## src/rtl/fc_layer_seq.sv

```systemverilog
// Sequential fully-connected layer: N_OUT parallel MACs step serially over N_IN inputs,
// then bias, shift, optional ReLU and saturation feed a valid/ready output register.
module fc_layer_seq #(
  parameter int unsigned N_IN     = 4,
  parameter int unsigned N_OUT    = 2,
  parameter int unsigned DATA_W   = 16,
  parameter int unsigned WEIGHT_W = 8,
  parameter int unsigned ACC_W    = 32,
  parameter int unsigned SHIFT    = 0,
  parameter int unsigned RELU_EN  = 0
) (
  input  logic                                    clk,
  input  logic                                    reset,
  input  logic                                    in_valid,
  output logic                                    in_ready,
  input  logic [N_IN*DATA_W-1:0]                  in_vec,
  input  logic                                    wr_en,
  input  logic [$clog2(N_OUT*N_IN+N_OUT)-1:0]     wr_addr,
  input  logic [DATA_W-1:0]                       wr_data,
  output logic                                    wr_err,
  output logic                                    out_valid,
  input  logic                                    out_ready,
  output logic [N_OUT*DATA_W-1:0]                 out_vec,
  output logic                                    busy
);

  localparam int unsigned NumLoc = N_OUT * N_IN + N_OUT;
  localparam int unsigned AddrW  = $clog2(NumLoc);
  localparam int unsigned ProdW  = DATA_W + WEIGHT_W;
  localparam int unsigned IdxW   = (N_IN > 1) ? $clog2(N_IN) : 1;

  localparam logic signed [ACC_W-1:0] SatMax = {{(ACC_W-DATA_W+1){1'b0}}, {(DATA_W-1){1'b1}}};
  localparam logic signed [ACC_W-1:0] SatMin = {{(ACC_W-DATA_W+1){1'b1}}, {(DATA_W-1){1'b0}}};

  localparam logic [1:0] StIdle = 2'd0;
  localparam logic [1:0] StMac  = 2'd1;
  localparam logic [1:0] StFin  = 2'd2;
  localparam logic [1:0] StOut  = 2'd3;

  logic [1:0]                 state_q, state_d;
  logic [N_IN*DATA_W-1:0]     in_q;
  logic [IdxW-1:0]            idx_q;
  logic signed [ACC_W-1:0]    acc_q [N_OUT];
  logic signed [WEIGHT_W-1:0] w_q [N_OUT][N_IN];
  logic signed [DATA_W-1:0]   b_q [N_OUT];
  logic [N_OUT*DATA_W-1:0]    out_q;
  logic                       out_valid_q;
  logic                       wr_err_q;

  // A write landing on the accepting edge is parked here so the vector in flight
  // keeps computing with the old coefficients.
  logic                       pend_q;
  logic [AddrW-1:0]           pend_addr_q;
  logic [DATA_W-1:0]          pend_data_q;

  logic                       accept, in_range, wr_ok;
  logic                       apply_en;
  logic [AddrW-1:0]           apply_addr;
  logic [DATA_W-1:0]          apply_data;

  logic signed [DATA_W-1:0]   x_cur;
  logic signed [ProdW-1:0]    prod  [N_OUT];
  logic signed [ACC_W-1:0]    sum_c [N_OUT];
  logic signed [ACC_W-1:0]    shr_c [N_OUT];
  logic [DATA_W-1:0]          res_c [N_OUT];

  assign accept    = (state_q == StIdle) && in_valid;
  assign in_range  = 32'(wr_addr) < NumLoc;
  assign wr_ok     = wr_en && (state_q == StIdle) && in_range;

  assign in_ready  = (state_q == StIdle);
  assign busy      = (state_q != StIdle);
  assign out_valid = out_valid_q;
  assign out_vec   = out_q;
  assign wr_err    = wr_err_q;

  always_comb begin
    apply_en   = 1'b0;
    apply_addr = wr_addr;
    apply_data = wr_data;
    if (wr_ok && !accept) begin
      apply_en = 1'b1;
    end else if ((state_q == StFin) && pend_q) begin
      apply_en   = 1'b1;
      apply_addr = pend_addr_q;
      apply_data = pend_data_q;
    end
  end

  always_comb begin
    state_d = state_q;
    case (state_q)
      StIdle:  if (accept) state_d = StMac;
      StMac:   if (idx_q == IdxW'(N_IN - 1)) state_d = StFin;
      StFin:   state_d = StOut;
      StOut:   if (out_ready) state_d = StIdle;
      default: state_d = StIdle;
    endcase
  end

  always_comb begin
    x_cur = in_q[int'(idx_q)*DATA_W +: DATA_W];
    for (int o = 0; o < N_OUT; o++) begin
      prod[o]  = $signed({{WEIGHT_W{x_cur[DATA_W-1]}}, x_cur}) *
                 $signed({{DATA_W{w_q[o][idx_q][WEIGHT_W-1]}}, w_q[o][idx_q]});
      sum_c[o] = acc_q[o] + $signed({{(ACC_W-DATA_W){b_q[o][DATA_W-1]}}, b_q[o]});
      shr_c[o] = sum_c[o] >>> SHIFT;
      if ((RELU_EN != 0) && shr_c[o][ACC_W-1]) shr_c[o] = '0;
      if (shr_c[o] > SatMax)      res_c[o] = SatMax[DATA_W-1:0];
      else if (shr_c[o] < SatMin) res_c[o] = SatMin[DATA_W-1:0];
      else                        res_c[o] = shr_c[o][DATA_W-1:0];
    end
  end

  always_ff @(posedge clk or negedge reset) begin
    if (!reset) begin
      state_q     <= StIdle;
      in_q        <= '0;
      idx_q       <= '0;
      out_q       <= '0;
      out_valid_q <= 1'b0;
      wr_err_q    <= 1'b0;
      pend_q      <= 1'b0;
      pend_addr_q <= '0;
      pend_data_q <= '0;
      for (int o = 0; o < N_OUT; o++) acc_q[o] <= '0;
    end else begin
      state_q  <= state_d;
      wr_err_q <= wr_en && !wr_ok;
      if (accept) begin
        in_q  <= in_vec;
        idx_q <= '0;
        for (int o = 0; o < N_OUT; o++) acc_q[o] <= '0;
      end
      if (accept && wr_ok) begin
        pend_q      <= 1'b1;
        pend_addr_q <= wr_addr;
        pend_data_q <= wr_data;
      end
      if (state_q == StMac) begin
        idx_q <= idx_q + IdxW'(1);
        for (int o = 0; o < N_OUT; o++) begin
          acc_q[o] <= acc_q[o] + $signed({{(ACC_W-ProdW){prod[o][ProdW-1]}}, prod[o]});
        end
      end
      if (state_q == StFin) begin
        pend_q      <= 1'b0;
        out_valid_q <= 1'b1;
        for (int o = 0; o < N_OUT; o++) out_q[o*DATA_W +: DATA_W] <= res_c[o];
      end
      if ((state_q == StOut) && out_ready) out_valid_q <= 1'b0;
    end
  end

  always_ff @(posedge clk or negedge reset) begin
    if (!reset) begin
      for (int o = 0; o < N_OUT; o++) begin
        b_q[o] <= '0;
        for (int i = 0; i < N_IN; i++) w_q[o][i] <= '0;
      end
    end else if (apply_en) begin
      for (int o = 0; o < N_OUT; o++) begin
        for (int i = 0; i < N_IN; i++) begin
          if (apply_addr == AddrW'(o * N_IN + i)) w_q[o][i] <= apply_data[WEIGHT_W-1:0];
        end
        if (apply_addr == AddrW'(N_OUT * N_IN + o)) b_q[o] <= apply_data;
      end
    end
  end

endmodule

```

## config.mk

```make
export PLATFORM = asap7
export DESIGN_NAME = fc_layer_seq
export DESIGN_NICKNAME = d
export VERILOG_FILES = /design/src/rtl/fc_layer_seq.sv
export SDC_FILE = /design/constraint.sdc
export NUM_CORES = 1
export LEC_CHECK = 0
export BUFFER_PORTS_ARGS = -buffer_cell BUFx4_ASAP7_75t_R
export CAP_MARGIN = 20
export CELL_PAD_IN_SITES_DETAIL_PLACEMENT = 1
export CELL_PAD_IN_SITES_GLOBAL_PLACEMENT = 1
export CORE_ASPECT_RATIO = 0.8
export CORE_UTILIZATION = 50
export CORNER = WC
export CTS_CLUSTER_DIAMETER = 50
export DETAILED_ROUTE_END_ITERATION = 8
export GPL_TIMING_DRIVEN = 0
export PLACE_DENSITY = 0.92
export SLEW_MARGIN = 30
export SYNTH_ARGS = -nofsm -noshare
export SYNTH_HDL_FRONTEND = slang
export SYNTH_SLANG_ARGS = --single-unit
```

## constraint.sdc

```tcl
# times in ps, capacitances in fF
create_clock -name clk -period 3650 [get_ports clk]
set_input_delay 0 -clock clk [delete_from_list [all_inputs] [get_ports clk]]
set_output_delay 0 -clock clk [all_outputs]
set_load 2 [all_outputs]
```

### Word level (Yosys, flattened, before mapping)

Index checks and enable logic that the tools add are counted.

* register bits after elaboration: 283
* input port bits: 89
* output and inout bits: 36
* word-level logic and storage cells: 107

* $add $sub $neg: 5
* multiply operators: 2
* $lt $le $gt $ge: 6
* equal/unequal tests: 16
* shifts and indexed selects: 1
* multiplexer cells: 28
* bitwise operators: 1
* reduce and logical (&&, ||, !) cells: 27

Operators with widths (number)
* $mux 64: 2
* $mux 16: 6
* $add 32x16->32: 2
* $add 32x24->32: 2
* $gt 32x16->1 const B: 2
* $lt 32x16->1 const B: 2
* $shiftx 64x7->16: 1
* $mul 16x8->24: 2
* $bmux 8 s2: 2
* $mux 8: 4
* $reduce_and 2->1: 10
* $eq 4x3->1 const B: 4
* $mux 2: 5
* $eq 4x2->1 const B: 2
* $eq 4x4->1 const B: 2
* $logic_and 1x1->1: 8
* $mux 4: 2
* $pmux 2 s4: 1
* $reduce_bool 2->1: 4
* $eq 2x2->1 const B: 3
* $mux 1: 6
* $eq 4x1->1 const B: 1
* $logic_not 4->1: 1
* $lt 4x4->1 const B: 1
* 9 further kinds: 11

### Depth between registers and ports, before layout

Gate-level depths: netlist (run 1).

* depth in word-level cells: 7
* gate-level depth with buffers: 36
* gate-level depth less buffers: 29

### Least setup slack after synthesis (run 1)

No wires, ideal clock.

* path type: register -> register
* start: reg idx_q[0]
* end: reg acc_q[30] in the netlist's numbering
* setup time: 10.9 ps
* data arrival time: 1716.1 ps
* required time: 3639.1 ps
* slack: 1922.9 ps
* cell stages (with the launch flop): 33
* buffers on the path: 7
* period minus slack after synthesis: 1727.1 ps
* cell sequence: DFFASRHQNx1 > BUFx3 > BUFx3 > BUFx2 > BUFx2 > BUFx2 > NAND2x1 > OA211x2 > AO21x1 > BUFx2 > NAND2x1 > FAx1 > FAx1 > XOR2x2 > FAx1 > OR2x2 > OR2x2 > AND2x2 > FAx1 > OR2x2 > OAI22x1 > OAI21x1 > AO21x1 > OA21x2 > OA211x2 > OA31x2 > OA21x2 > MAJx2 > MAJx2 > MAJx2 > XNOR2x1 > AO32x1 > BUFx3

* longest elaborated chain between the ends: 7
* elaborated cells between the ends (all ways): 8
* those cells by class: add/sub: 1; mul: 1; shift: 1; mux: 4; bitwise: 1

Ends and longest elaborated chain
* from (decl): line 42 `logic [IdxW-1:0] idx_q;`
* from (signal assigned): line 141 `idx_q <= idx_q + IdxW'(1);`
* branches (longest 4 deep; another with $shiftx 64x7->16)
* $mul 16x8->24 *: line 104 `prod[o] = $signed({{WEIGHT_W{x_cur[DATA_W-1]}}, x_cur}) *`
* $add 32x24->32 *: line 143 `acc_q[o] <= acc_q[o] + $signed({{(ACC_W-ProdW){prod[o][ProdW-1]}}, prod[o]});`
* $mux 64 *: line 140 `if (state_q == StMac) begin`
* to (signal, indexed assignment): line 143
* to (decl): line 43 `logic signed [ACC_W-1:0] acc_q [N_OUT];`

Every way passes the cells marked *. The select of a mux whose other input is x is not followed.
A chain may end at the register's enable or synchronous reset.

### Final worst setup path (run 1)

* start: reg idx_q[0]
* end: reg acc_q[62] in the netlist's numbering

The elaborated chain is that of the path after synthesis.

==> impl_metrics.env, run 1 <==
export IMPL_ys_async_sr_fraction_pct=100
export IMPL_max_cap_violations=0
export IMPL_num_antenna_cells=0
export IMPL_htree_levels=1
export IMPL_fin_skew_ps=17.5
export IMPL_top_layer="M6"
export IMPL_syn_area_um2=448
export IMPL_num_vias=39241
export IMPL_multi_input_area_um2=302
export IMPL_synth_top_cells_by_area="DFFASRHQNx1 (24%), FAx1 (11%), XNOR2x2 (8.6%)"
export IMPL_clk_latency_ps=140
export IMPL_finalHoldViolations=0
export IMPL_synthCells=3542
export IMPL_status="complete, no violations"
export IMPL_register_area_um2=107
export IMPL_finalSetupViolCount=0
export IMPL_rsz0062_at_grt="false"
export IMPL_worstRegToRegCells=35
export IMPL_firstDrtPassIters=5
export IMPL_place_gp_congestion=0.608
export IMPL_grt_pass1_vias=34823
export IMPL_cp_required_ps=3750
export IMPL_slowest_stage="DFFASRHQNx1"
export IMPL_grt_pass1_wl_um=22000
export IMPL_fp_row_count=98
export IMPL_drive_above_1_share_pct=41.1
export IMPL_synth_top_cell_by_area="DFFASRHQNx1"
export IMPL_cts_reportedPaths_clkPinSlew_ps=28
export IMPL_wl_per_cell_um=3.53
export IMPL_synth_top_area_share_pct=23.9
export IMPL_post_route_cell_area_um2=517
export IMPL_grt_start_max_net_pins=61
export IMPL_maxSlewViolCount=0
export IMPL_cts_buffers=19
export IMPL_start_util_pct=50.7
export IMPL_wl_m2_um=4550
export IMPL_cp_max_fo=10
export IMPL_cts_tree="built"
export IMPL_final_fill_count=6528
export IMPL_die_area_um2=1020
export IMPL_critical_path_arrival_ps=2173
export IMPL_path_common_cell="FAx1"
export IMPL_track_usage_pct=17.4
export IMPL_die_w_um=35.5
export IMPL_synth_cell_type_count=43
export IMPL_cpPeakStageDelay_ps=129
export IMPL_finalCritPeriodShare_pct=56.8
export IMPL_clock_fmax_ghz=0.482
export IMPL_clock_tree_buffer_depth=3
export IMPL_nets=4675
export IMPL_ios=125
export IMPL_dpl_hpwl_um=9750
export IMPL_io_buffers=124
export IMPL_wl_m3_um=8110
export IMPL_avgSynthCellArea_um2=0.127
export IMPL_synthFlopType="DFFASRHQNx1"
export IMPL_wl_um=16200
export IMPL_viasPerCell=8.55
export IMPL_hold_class="in -> reg"
export IMPL_slew_headroom_pct=32.6
export IMPL_dr_wl_m4_um=2780
export IMPL_core_um2=884
export IMPL_synth_seq_area_share_pct=23.9
export IMPL_syn_to_final_growth_pct=15.3
export IMPL_die_height_um=28.8
export IMPL_start_kind="flop"
export IMPL_drcViolationCount=0
export IMPL_tns_ps=0
export IMPL_clock_root_buffer="BUFx8"
export IMPL_postRouteAntennaNets=0
export IMPL_grt_overflow_total=0
export IMPL_clock_sinks=283
export IMPL_dpl_cell_area_um2=484
export IMPL_period_needed_ps=2073
export IMPL_whs_path_depth=5
export IMPL_hold_buffers=340
export IMPL_tightest_slew_ps=216
export IMPL_end_kind="flop"
export IMPL_path_class="reg -> reg"
export IMPL_yosys_warnings=1
export IMPL_cts_resized_gates=0
export IMPL_drtIter0Drc=890
export IMPL_ys_ff_latch=283
export IMPL_cts_setup_buffers=0
-- Yosys cell counts, types with 42 or more instances --
| master | instances |
|---|---|
| OR3x1 | 82 |
| XNOR2x2 | 241 |
| NOR2x1 | 195 |
| DFFASRHQNx1 | 283 |
| MAJx2 | 64 |
| OA211x2 | 53 |
| AND2x2 | 238 |
| OA21x2 | 184 |
| BUFx2 | 220 |
| AND3x1 | 48 |
| AO21x1 | 246 |
| FAx1 | 252 |
| OAI21x1 | 84 |
| NAND2x1 | 341 |
| OR2x2 | 92 |
| INVx1 | 478 |
| XOR2x2 | 106 |
| AOI21x1 | 53 |
| AO32x1 | 42 |
-- routing by layer --
layer / global-route usage [%] / vias to the layer above
M1: - / 12159
M2: 37.8 / 21888
M3: 37.1 / 4610
M4: 6.27 / 574
M5: 3.87 / 10
M6: 0.0299 / 0
M7: 0.0274 / -
-- flip-flops by register name (all words and copies together) (netlist names) --
| name | cells |
|---|---|
| acc_q | 64 |
| b_q | 32 |
| idx_q | 2 |
| in_q | 64 |
| out_valid | 1 |
| out_vec | 32 |
| pend_addr_q | 4 |
| pend_data_q | 16 |
| pend_q | 1 |
| state_q | 2 |
| w_q | 64 |
| wr_err | 1 |
-- cell usage in the layout (no fill, tap or decap), types with 8 or more instances in the layout --
cell type,instances
BUFx2,582
INVx1,478
NAND2x1,341
DFFASRHQNx1,283
TIEHIx1,283
FAx1,252
AO21x1,246
XNOR2x2,241
AND2x2,238
NOR2x1,195
OA21x2,184
BUFx4,123
XOR2x2,106
OR2x2,92
OAI21x1,84
OR3x1,82
MAJx2,64
OA211x2,53
AOI21x1,53
AND3x1,48
AO32x1,42
AND4x1,35
AO211x2,25
OR4x1,24
OAI22x1,21
AOI22x1,20
AND5x1,17
BUFx16f,17
AOI211x1,14
BUFx3,12
OR5x1,11
AO221x1,9
OA22x2,8
BUFx8,8
-- cell type report --
type	instances	area share (%)
buffer	238	3.47
clock buffer	27	1.33
clock inverter	6	0.206
inverter	481	4.08
multi-input combinational	2539	58.4
sequential	283	20.7
tap	246	1.39
tie	283	2.39
timing repair buffer	489	7.95
-- cell families (layout without fill, tap and decap cells) --
kind of cell	count (synthesis)	after routing	share of synthesized area, %
other	1	283	0.00975
adders and majority gates	316	316	13.3
and+or+nand+nor	1091	1091	21.8
xor gates and xnor gates	352	352	12.6
buffers and inverters	719	1241	8.71
AOI/OAI and AO/OA	780	780	19.6
DFF	283	283	23.9
-- through the flow --
stage          cells  setup WS [ps]  utilization [%]  hold slack (ps)
3_5_place_dp    4211           1666             54.7            -5.17
6_report        4592           1577             58.5             5.96
5_1_grt         4592           1531             58.5             4.89
3_3_place_gp    4194           1698             54.3             48.2
2_1_floorplan   3824           1923                -            -28.2
4_1_cts         4584           1646             58.4            0.351
-- critical path, delay by kind of cell, from the launching register on --
family	cells	cell delay, ps
DFF	1	129
AOI/OAI and AO/OA	13	616
adders and majority gates	6	478
xor gates and xnor gates	2	87
and+or+nand+nor	5	189
buffers and inverters	9	513
-- worst paths after layout --
kind	slack, ps	from	endpoint
worst max-delay path	1577	idx_q[0]	acc_q[62]
worst min register to register	85	out_vec[25]	out_vec[25]
max in group asynchronous	3338	reset	acc_q[20]
min in group asynchronous	13	reset	acc_q[60]
worst max register to register	1577	idx_q[0]	acc_q[62]
worst min-delay path	6	in_valid	acc_q[12]
Power of run 1 is left out: the tool's default activity adds up to more than one toggle a clock period on the data nets, which glitch-free logic cannot reach.
==> run 2: changes to the inputs <==
--- a/config.mk
+++ b/config.mk
@@ -5,17 +5,18 @@
 export SDC_FILE = /design/constraint.sdc
 export NUM_CORES = 1
 export LEC_CHECK = 0
+export ABC_AREA = 1
 export BUFFER_PORTS_ARGS = -buffer_cell BUFx4_ASAP7_75t_R
 export CAP_MARGIN = 20
 export CELL_PAD_IN_SITES_DETAIL_PLACEMENT = 1
 export CELL_PAD_IN_SITES_GLOBAL_PLACEMENT = 1
 export CORE_ASPECT_RATIO = 0.8
-export CORE_UTILIZATION = 50
+export CORE_UTILIZATION = 46
 export CORNER = WC
 export CTS_CLUSTER_DIAMETER = 50
 export DETAILED_ROUTE_END_ITERATION = 8
 export GPL_TIMING_DRIVEN = 0
-export PLACE_DENSITY = 0.92
+export PLACE_DENSITY = 0.9
 export SLEW_MARGIN = 30
 export SYNTH_ARGS = -nofsm -noshare
 export SYNTH_HDL_FRONTEND = slang
==> constraint.sdc (replaced) <==
# times in ps, capacitances in fF
create_clock -name clk -period 1670 [get_ports clk]
set_input_delay 0 -clock clk [delete_from_list [all_inputs] [get_ports clk]]
set_output_delay 0 -clock clk [all_outputs]
set_load 2 [all_outputs]
==> run 2 against run 1 <==
  * Global-route usage shrank 4.0 points
  * Sequential share of layout area shrank 0.42 points
  * Area after synthesis grew 2.2%
  * Non-clock buffer count shrank 37
  * First-iteration DRC count shrank 17%
  * Critical path depth shrank 5
  * Fmax grew 28%
  * Synthesized cell count grew 8.0%
  * Design area grew 2.1%
  * Critical endpoint is now acc_q[55]
  * Die area grew 10%
  * Hold slack gained 2.2 ps
  * Highest routed layer unchanged
  * Count of clock-buffer cells in the layout is the same
==> impl_metrics.env, run 2 <==
export IMPL_grt_pass1_wl_um=19300
export IMPL_final_fill_count=7205
export IMPL_syn_area_um2=459
export IMPL_finalCritPeriodShare_pct=96.9
export IMPL_track_usage_pct=13.4
export IMPL_nets=4960
export IMPL_finalSetupViolCount=0
export IMPL_die_height_um=30.2
export IMPL_grt_start_max_net_pins=71
export IMPL_io_buffers=124
export IMPL_pre_cts_ws_ps=-29.3
export IMPL_layout_common_cells="INVx1 (711), BUFx2 (526), NOR2x1 (488)"
export IMPL_synthCells=3827
export IMPL_fin_ws_ps=51.9
export IMPL_period_needed_ps=1618
export IMPL_grt_overflow_total=0
export IMPL_hold_class="in -> async"
export IMPL_maxSlewViolCount=0
export IMPL_wl_um=12700
export IMPL_num_antenna_cells=0
export IMPL_synth_top_cell_by_area="DFFASRHQNx1"
export IMPL_viasPerCell=7.26
export IMPL_end_kind="flop"
export IMPL_die_area_um2=1130
export IMPL_place_gp_congestion=0.627
export IMPL_critical_path_arrival_ps=1712
export IMPL_avgSynthCellArea_um2=0.120
export IMPL_fin_cells=4893
export IMPL_dpl_cell_area_um2=494
export IMPL_htree_levels=1
export IMPL_num_vias=35509
export IMPL_wl_m3_um=6390
export IMPL_wl_m2_um=4210
export IMPL_cts_buffers=19
export IMPL_top_regs="acc_q (64), in_q (64), w_q (64)"
export IMPL_cp_buffers_inverters=11
export IMPL_post_route_cell_area_um2=528
export IMPL_ios=125
export IMPL_fp_row_count=104
export IMPL_cp_max_fo=10
export IMPL_synth_most_common_cell="INVx1"
export IMPL_ys_async_sr_fraction_pct=100
export IMPL_max_cap_violations=0
export IMPL_clock_root_buffer="BUFx8"
export IMPL_synth_seq_area_share_pct=23.4
export IMPL_core_um2=990
export IMPL_layout_commonest_cell="INVx1"
export IMPL_yosys_top_cells_count="INVx1 (712), NOR2x1 (488), AO21x1 (366)"
export IMPL_postRouteAntennaNets=0
export IMPL_cts_tree="built"
export IMPL_cp_startpoint="idx_q[1]"
export IMPL_wl_per_cell_um=2.59
export IMPL_clock_tree_buffer_depth=3
export IMPL_finalHoldViolations=0
export IMPL_rr_startpoint="idx_q[1]"
export IMPL_yosys_warnings=1
export IMPL_status="complete, no violations"
export IMPL_rsz0062_at_grt="false"
export IMPL_drtIter0Drc=735
export IMPL_cts_reportedPaths_clkPinSlew_ps=26
export IMPL_slew_headroom_pct=30.1
export IMPL_grt_pass1_vias=34467
export IMPL_firstDrtPassIters=4
export IMPL_synth_cell_type_count=47
export IMPL_die_w_um=37.3
export IMPL_clock_sinks=283
export IMPL_start_util_pct=46.3
export IMPL_syn_to_final_growth_pct=15.1
export IMPL_path_class="reg -> reg"
export IMPL_clk_latency_ps=137
export IMPL_start_kind="flop"
export IMPL_ys_ff_latch=283
export IMPL_dpl_hpwl_um=9530
export IMPL_crit_family="buffers and inverters"
export IMPL_cp_required_ps=1764
export IMPL_dp_cells=4506
export IMPL_tightest_slew_ps=224
export IMPL_synthFlopType="DFFASRHQNx1"
export IMPL_synth_top_cells_by_area="DFFASRHQNx1 (23%), FAx1 (11%), NOR2x1 (9.3%)"
export IMPL_drive_above_1_share_pct=31.1
export IMPL_drcViolationCount=0
export IMPL_synth_top_area_share_pct=23.4
export IMPL_dr_wl_m4_um=1670
export IMPL_cpPeakStageDelay_ps=106
export IMPL_slowest_stage="FAx1"
export IMPL_fin_skew_ps=17.6
export IMPL_clock_fmax_ghz=0.618
export IMPL_top_layer="M6"
## run 2: cell count changes in the layout (fill, tap and decap cells not counted), sizes merged, moves of 72 or more
cell	previous run	this run
AO21	247	366
AOI21	53	142
NOR2	195	518
OR2	92	10
XOR2	106	262
OAI21	84	156
INV	485	729
XNOR2	246	46
OA21	184	74
## run 2: metrics by stage
stage | util [%] | TNS, ps | hold WS (ps)
after floorplan | - | 0 | -28.2
after global placement | 49.6 | -35.9 | 48.1
after detailed placement | 49.9 | -93.1 | -6.44
after CTS | 53.3 | 0 | 1.67
after global routing | 53.3 | 0 | 1.34
final | 53.3 | 0 | 8.19
## run 2: layout make-up
cell class | count | area [µm²] | area share, %
inverter | 723 | 32.1 | 6.08
clock buffer | 27 | 7.07 | 1.34
sequential | 283 | 107 | 20.3
buffer | 198 | 16.7 | 3.16
timing repair buffer | 492 | 41.3 | 7.82
clock inverter | 7 | 0.933 | 0.177
tap | 261 | 7.61 | 1.44
tie | 283 | 12.4 | 2.35
multi-input combinational | 2619 | 302 | 57.3
## run 2: logic make-up after synthesis
group / Yosys count / synth area share [%]
AND/OR/NAND/NOR: 1193 / 24.0
buffers and inverters: 924 / 10.6
other: 1 / 0.00954
XOR/XNOR: 308 / 10.8
adder cells (fa/ha/maj): 270 / 11.7
AO/OA/AOI/OAI: 848 / 19.5
flip-flops: 283 / 23.4
## run 2: layer usage
metal | GRT usage, % | vias up
M1 | - | 12549
M2 | 30.2 | 20077
M3 | 28.4 | 2561
M4 | 4.16 | 295
M5 | 2.24 | 27
M6 | 0.508 | 0
M7 | 0 | -
## run 2: tightest hold or removal path, stage by stage
cell     delay (ps)
BUFx2            19
BUFx2            23
BUFx2            23
BUFx2            27
BUFx12f          22
BUFx2            22
BUFx2            51
## run 2: what timing repair did
action,in CTS,in global routing
setup buffers,2,1
gates resized for setup,5,13
pin swaps,5,6
endpoints found under the setup margin,12,15
hold buffers,353,0
hold endpoints to repair,382,0
## run 2: worst paths after layout
check / end / slack [ps] / cells after the start
max: acc_q[55] / 52 / 30
min: w_q[32] / 8 / 7
max reg2reg: acc_q[55] / 52 / 30
min reg2reg: out_vec[3] / 102 / 3
max in group asynchronous: out_vec[28] / 1420 / 9
min in group clk: in_q[6] / 12 / 6
Power of run 2 is left out for the same reason.
==> run 3: changes to the inputs <==
--- a/config.mk
+++ b/config.mk
@@ -6,15 +6,15 @@
 export NUM_CORES = 1
 export LEC_CHECK = 0
 export ABC_AREA = 1
-export BUFFER_PORTS_ARGS = -buffer_cell BUFx4_ASAP7_75t_R
 export CAP_MARGIN = 20
 export CELL_PAD_IN_SITES_DETAIL_PLACEMENT = 1
 export CELL_PAD_IN_SITES_GLOBAL_PLACEMENT = 1
 export CORE_ASPECT_RATIO = 0.8
-export CORE_UTILIZATION = 46
+export CORE_UTILIZATION = 47
 export CORNER = WC
 export CTS_CLUSTER_DIAMETER = 50
 export DETAILED_ROUTE_END_ITERATION = 8
+export DONT_BUFFER_PORTS = 1
 export GPL_TIMING_DRIVEN = 0
 export PLACE_DENSITY = 0.9
 export SLEW_MARGIN = 30
==> run 3 against run 2 <==
  * Critical path type unchanged
  * Routed wire length rose by 11%
  * Via count rose by 4.3%
  * First-iteration DRC count rose by 14%
  * Clock skew fell by 1.1 ps
  * Die area fell by 2.0%
  * Hold slack got worse by 3.1 ps
  * Register-to-register slack got worse by 40 ps
  * Cell count rose by 0.86%
==> impl_metrics.env, run 3 (synthesis gave the netlist of run 2 again) <==
export IMPL_end_kind="flop"
export IMPL_cp_max_fo=10
export IMPL_cts_reportedPaths_clkPinSlew_ps=24
export IMPL_slowest_stage="FAx1"
export IMPL_finalHoldViolations=0
export IMPL_cts_tree="built"
export IMPL_wl_um=14100
export IMPL_layout_common_cells="INVx1 (711), BUFx2 (691), NOR2x1 (488)"
export IMPL_cp_required_ps=1770
export IMPL_postRouteAntennaNets=0
export IMPL_track_usage_pct=14.7
export IMPL_ios=125
export IMPL_clock_tree_buffer_depth=3
export IMPL_drcViolationCount=0
export IMPL_htree_levels=1
export IMPL_max_cap_violations=0
export IMPL_grt_pass1_vias=34839
export IMPL_num_vias=37034
export IMPL_reg2reg_slack_ps=12
export IMPL_fp_row_count=103
export IMPL_tightest_slew_ps=220
export IMPL_slew_headroom_pct=31.1
export IMPL_fin_skew_ps=16.5
export IMPL_layout_commonest_cell="INVx1"
export IMPL_syn_to_final_growth_pct=15.2
export IMPL_start_kind="flop"
export IMPL_hold_class="in -> reg"
export IMPL_place_gp_congestion=0.631
export IMPL_cpPeakStageDelay_ps=109
export IMPL_cts_buffers=19
export IMPL_worstRegToRegCells=29
export IMPL_cp_startpoint="idx_q[1]"
export IMPL_grt_overflow_total=0
export IMPL_io_buffers=0
export IMPL_status="complete, no violations"
export IMPL_clock_fmax_ghz=0.603
export IMPL_drtIter0Drc=836
export IMPL_wl_per_cell_um=2.86
export IMPL_rr_startpoint="idx_q[1]"
export IMPL_wl_m2_um=4360
export IMPL_final_fill_count=7190
export IMPL_start_util_pct=47.3
export IMPL_clk_latency_ps=140
export IMPL_finalCritPeriodShare_pct=99.3
export IMPL_finalSetupViolCount=0
export IMPL_maxSlewViolCount=0
export IMPL_critical_path_arrival_ps=1758
export IMPL_clock_root_buffer="BUFx8"
export IMPL_period_needed_ps=1658
export IMPL_die_area_um2=1110
export IMPL_cp_endpoint="acc_q[55]"
export IMPL_num_antenna_cells=0
export IMPL_drive_above_1_share_pct=31.8
export IMPL_top_regs="acc_q (64), in_q (64), w_q (64)"
export IMPL_grt_pass1_wl_um=20300
export IMPL_firstDrtPassIters=4
export IMPL_die_height_um=29.9
export IMPL_dr_wl_m4_um=2040
export IMPL_die_w_um=36.9
export IMPL_clock_sinks=283
export IMPL_grt_start_max_net_pins=108
export IMPL_utilization_pct=54.5
export IMPL_dpl_hpwl_um=9400
export IMPL_path_class="reg -> reg"
export IMPL_core_um2=970
export IMPL_r2r_end="acc_q[55]"
export IMPL_viasPerCell=7.50
export IMPL_wl_m3_um=7140
export IMPL_nets=5007
==> run 3: final cells by class <==
class	instances	area, µm²	area share [%]
Timing Repair Buffer	538	42.0	7.95
Multi-Input combinational cell	2619	302	57.3
Sequential cell	283	107	20.3
Clock buffer	23	6.42	1.21
Tie cell	283	12.4	2.34
Clock inverter	9	1.08	0.204
Inverter	723	32.1	6.07
Tap cell	258	7.52	1.42
Buffer	199	17.0	3.22
==> run 3: per-layer routing <==
metal	vias to the layer above	share of wire, %	global-route usage, %
M2	20778	31	32.1
M6	0	0.35	0.246
M7	-	0	0
M5	21	3.9	2.85
M3	3223	51	31.3
M1	12638	-	-
M4	374	14	5.12
==> run 3: worst min-delay path by stage <==
stage,start,end,slack [ps],cells after the start
3_3_place_gp,reset,pend_data_q[2],-14,0
2_1_floorplan,reset,acc_q[0],-28,0
4_1_cts,wr_data[10],pend_data_q[10],0.3,6
5_1_grt,wr_data[11],pend_data_q[11],3,6
6_report,wr_data[11],pend_data_q[11],5,6
3_5_place_dp,wr_en,wr_err,7,1
==> run 3: repair_timing <==
| action | in CTS | in global routing |
|---|---|---|
| hold buffers | 513 | 1 |
| setup buffers | 2 | 6 |
| endpoints found under the setup margin | 11 | 20 |
| hold endpoints to repair | 400 | 3 |
| pin swaps | 4 | 12 |
==> run 3: metrics by stage <==
| step | instances | area, µm² | hold slack, ps | worst slack (ps) | TNS (ps) |
|---|---|---|---|---|---|
| after floorplan | 4109 | 471 | -28.2 | 145 | 0 |
| after CTS | 4926 | 526 | 0.339 | 1.23 | 0 |
| after detailed placement | 4379 | 480 | 6.68 | -36.2 | -153 |
| final | 4935 | 528 | 5.11 | 11.7 | 0 |
| after global routing | 4935 | 528 | 3.16 | -33.0 | -246 |
| after global placement | 4367 | 478 | -13.6 | -13.1 | -23.1 |
==> run 3: worst max-delay path, delay by kind of cell (launching register included) <==
kind / cells / cell delay [ps]
XOR/XNOR: 2 / 113
AO/OA/AOI/OAI: 9 / 401
flip-flops: 1 / 88
adder cells (fa/ha/maj): 6 / 464
buffers and inverters: 10 / 479
AND/OR/NAND/NOR: 2 / 53
Power of run 3 is left out for the same reason.
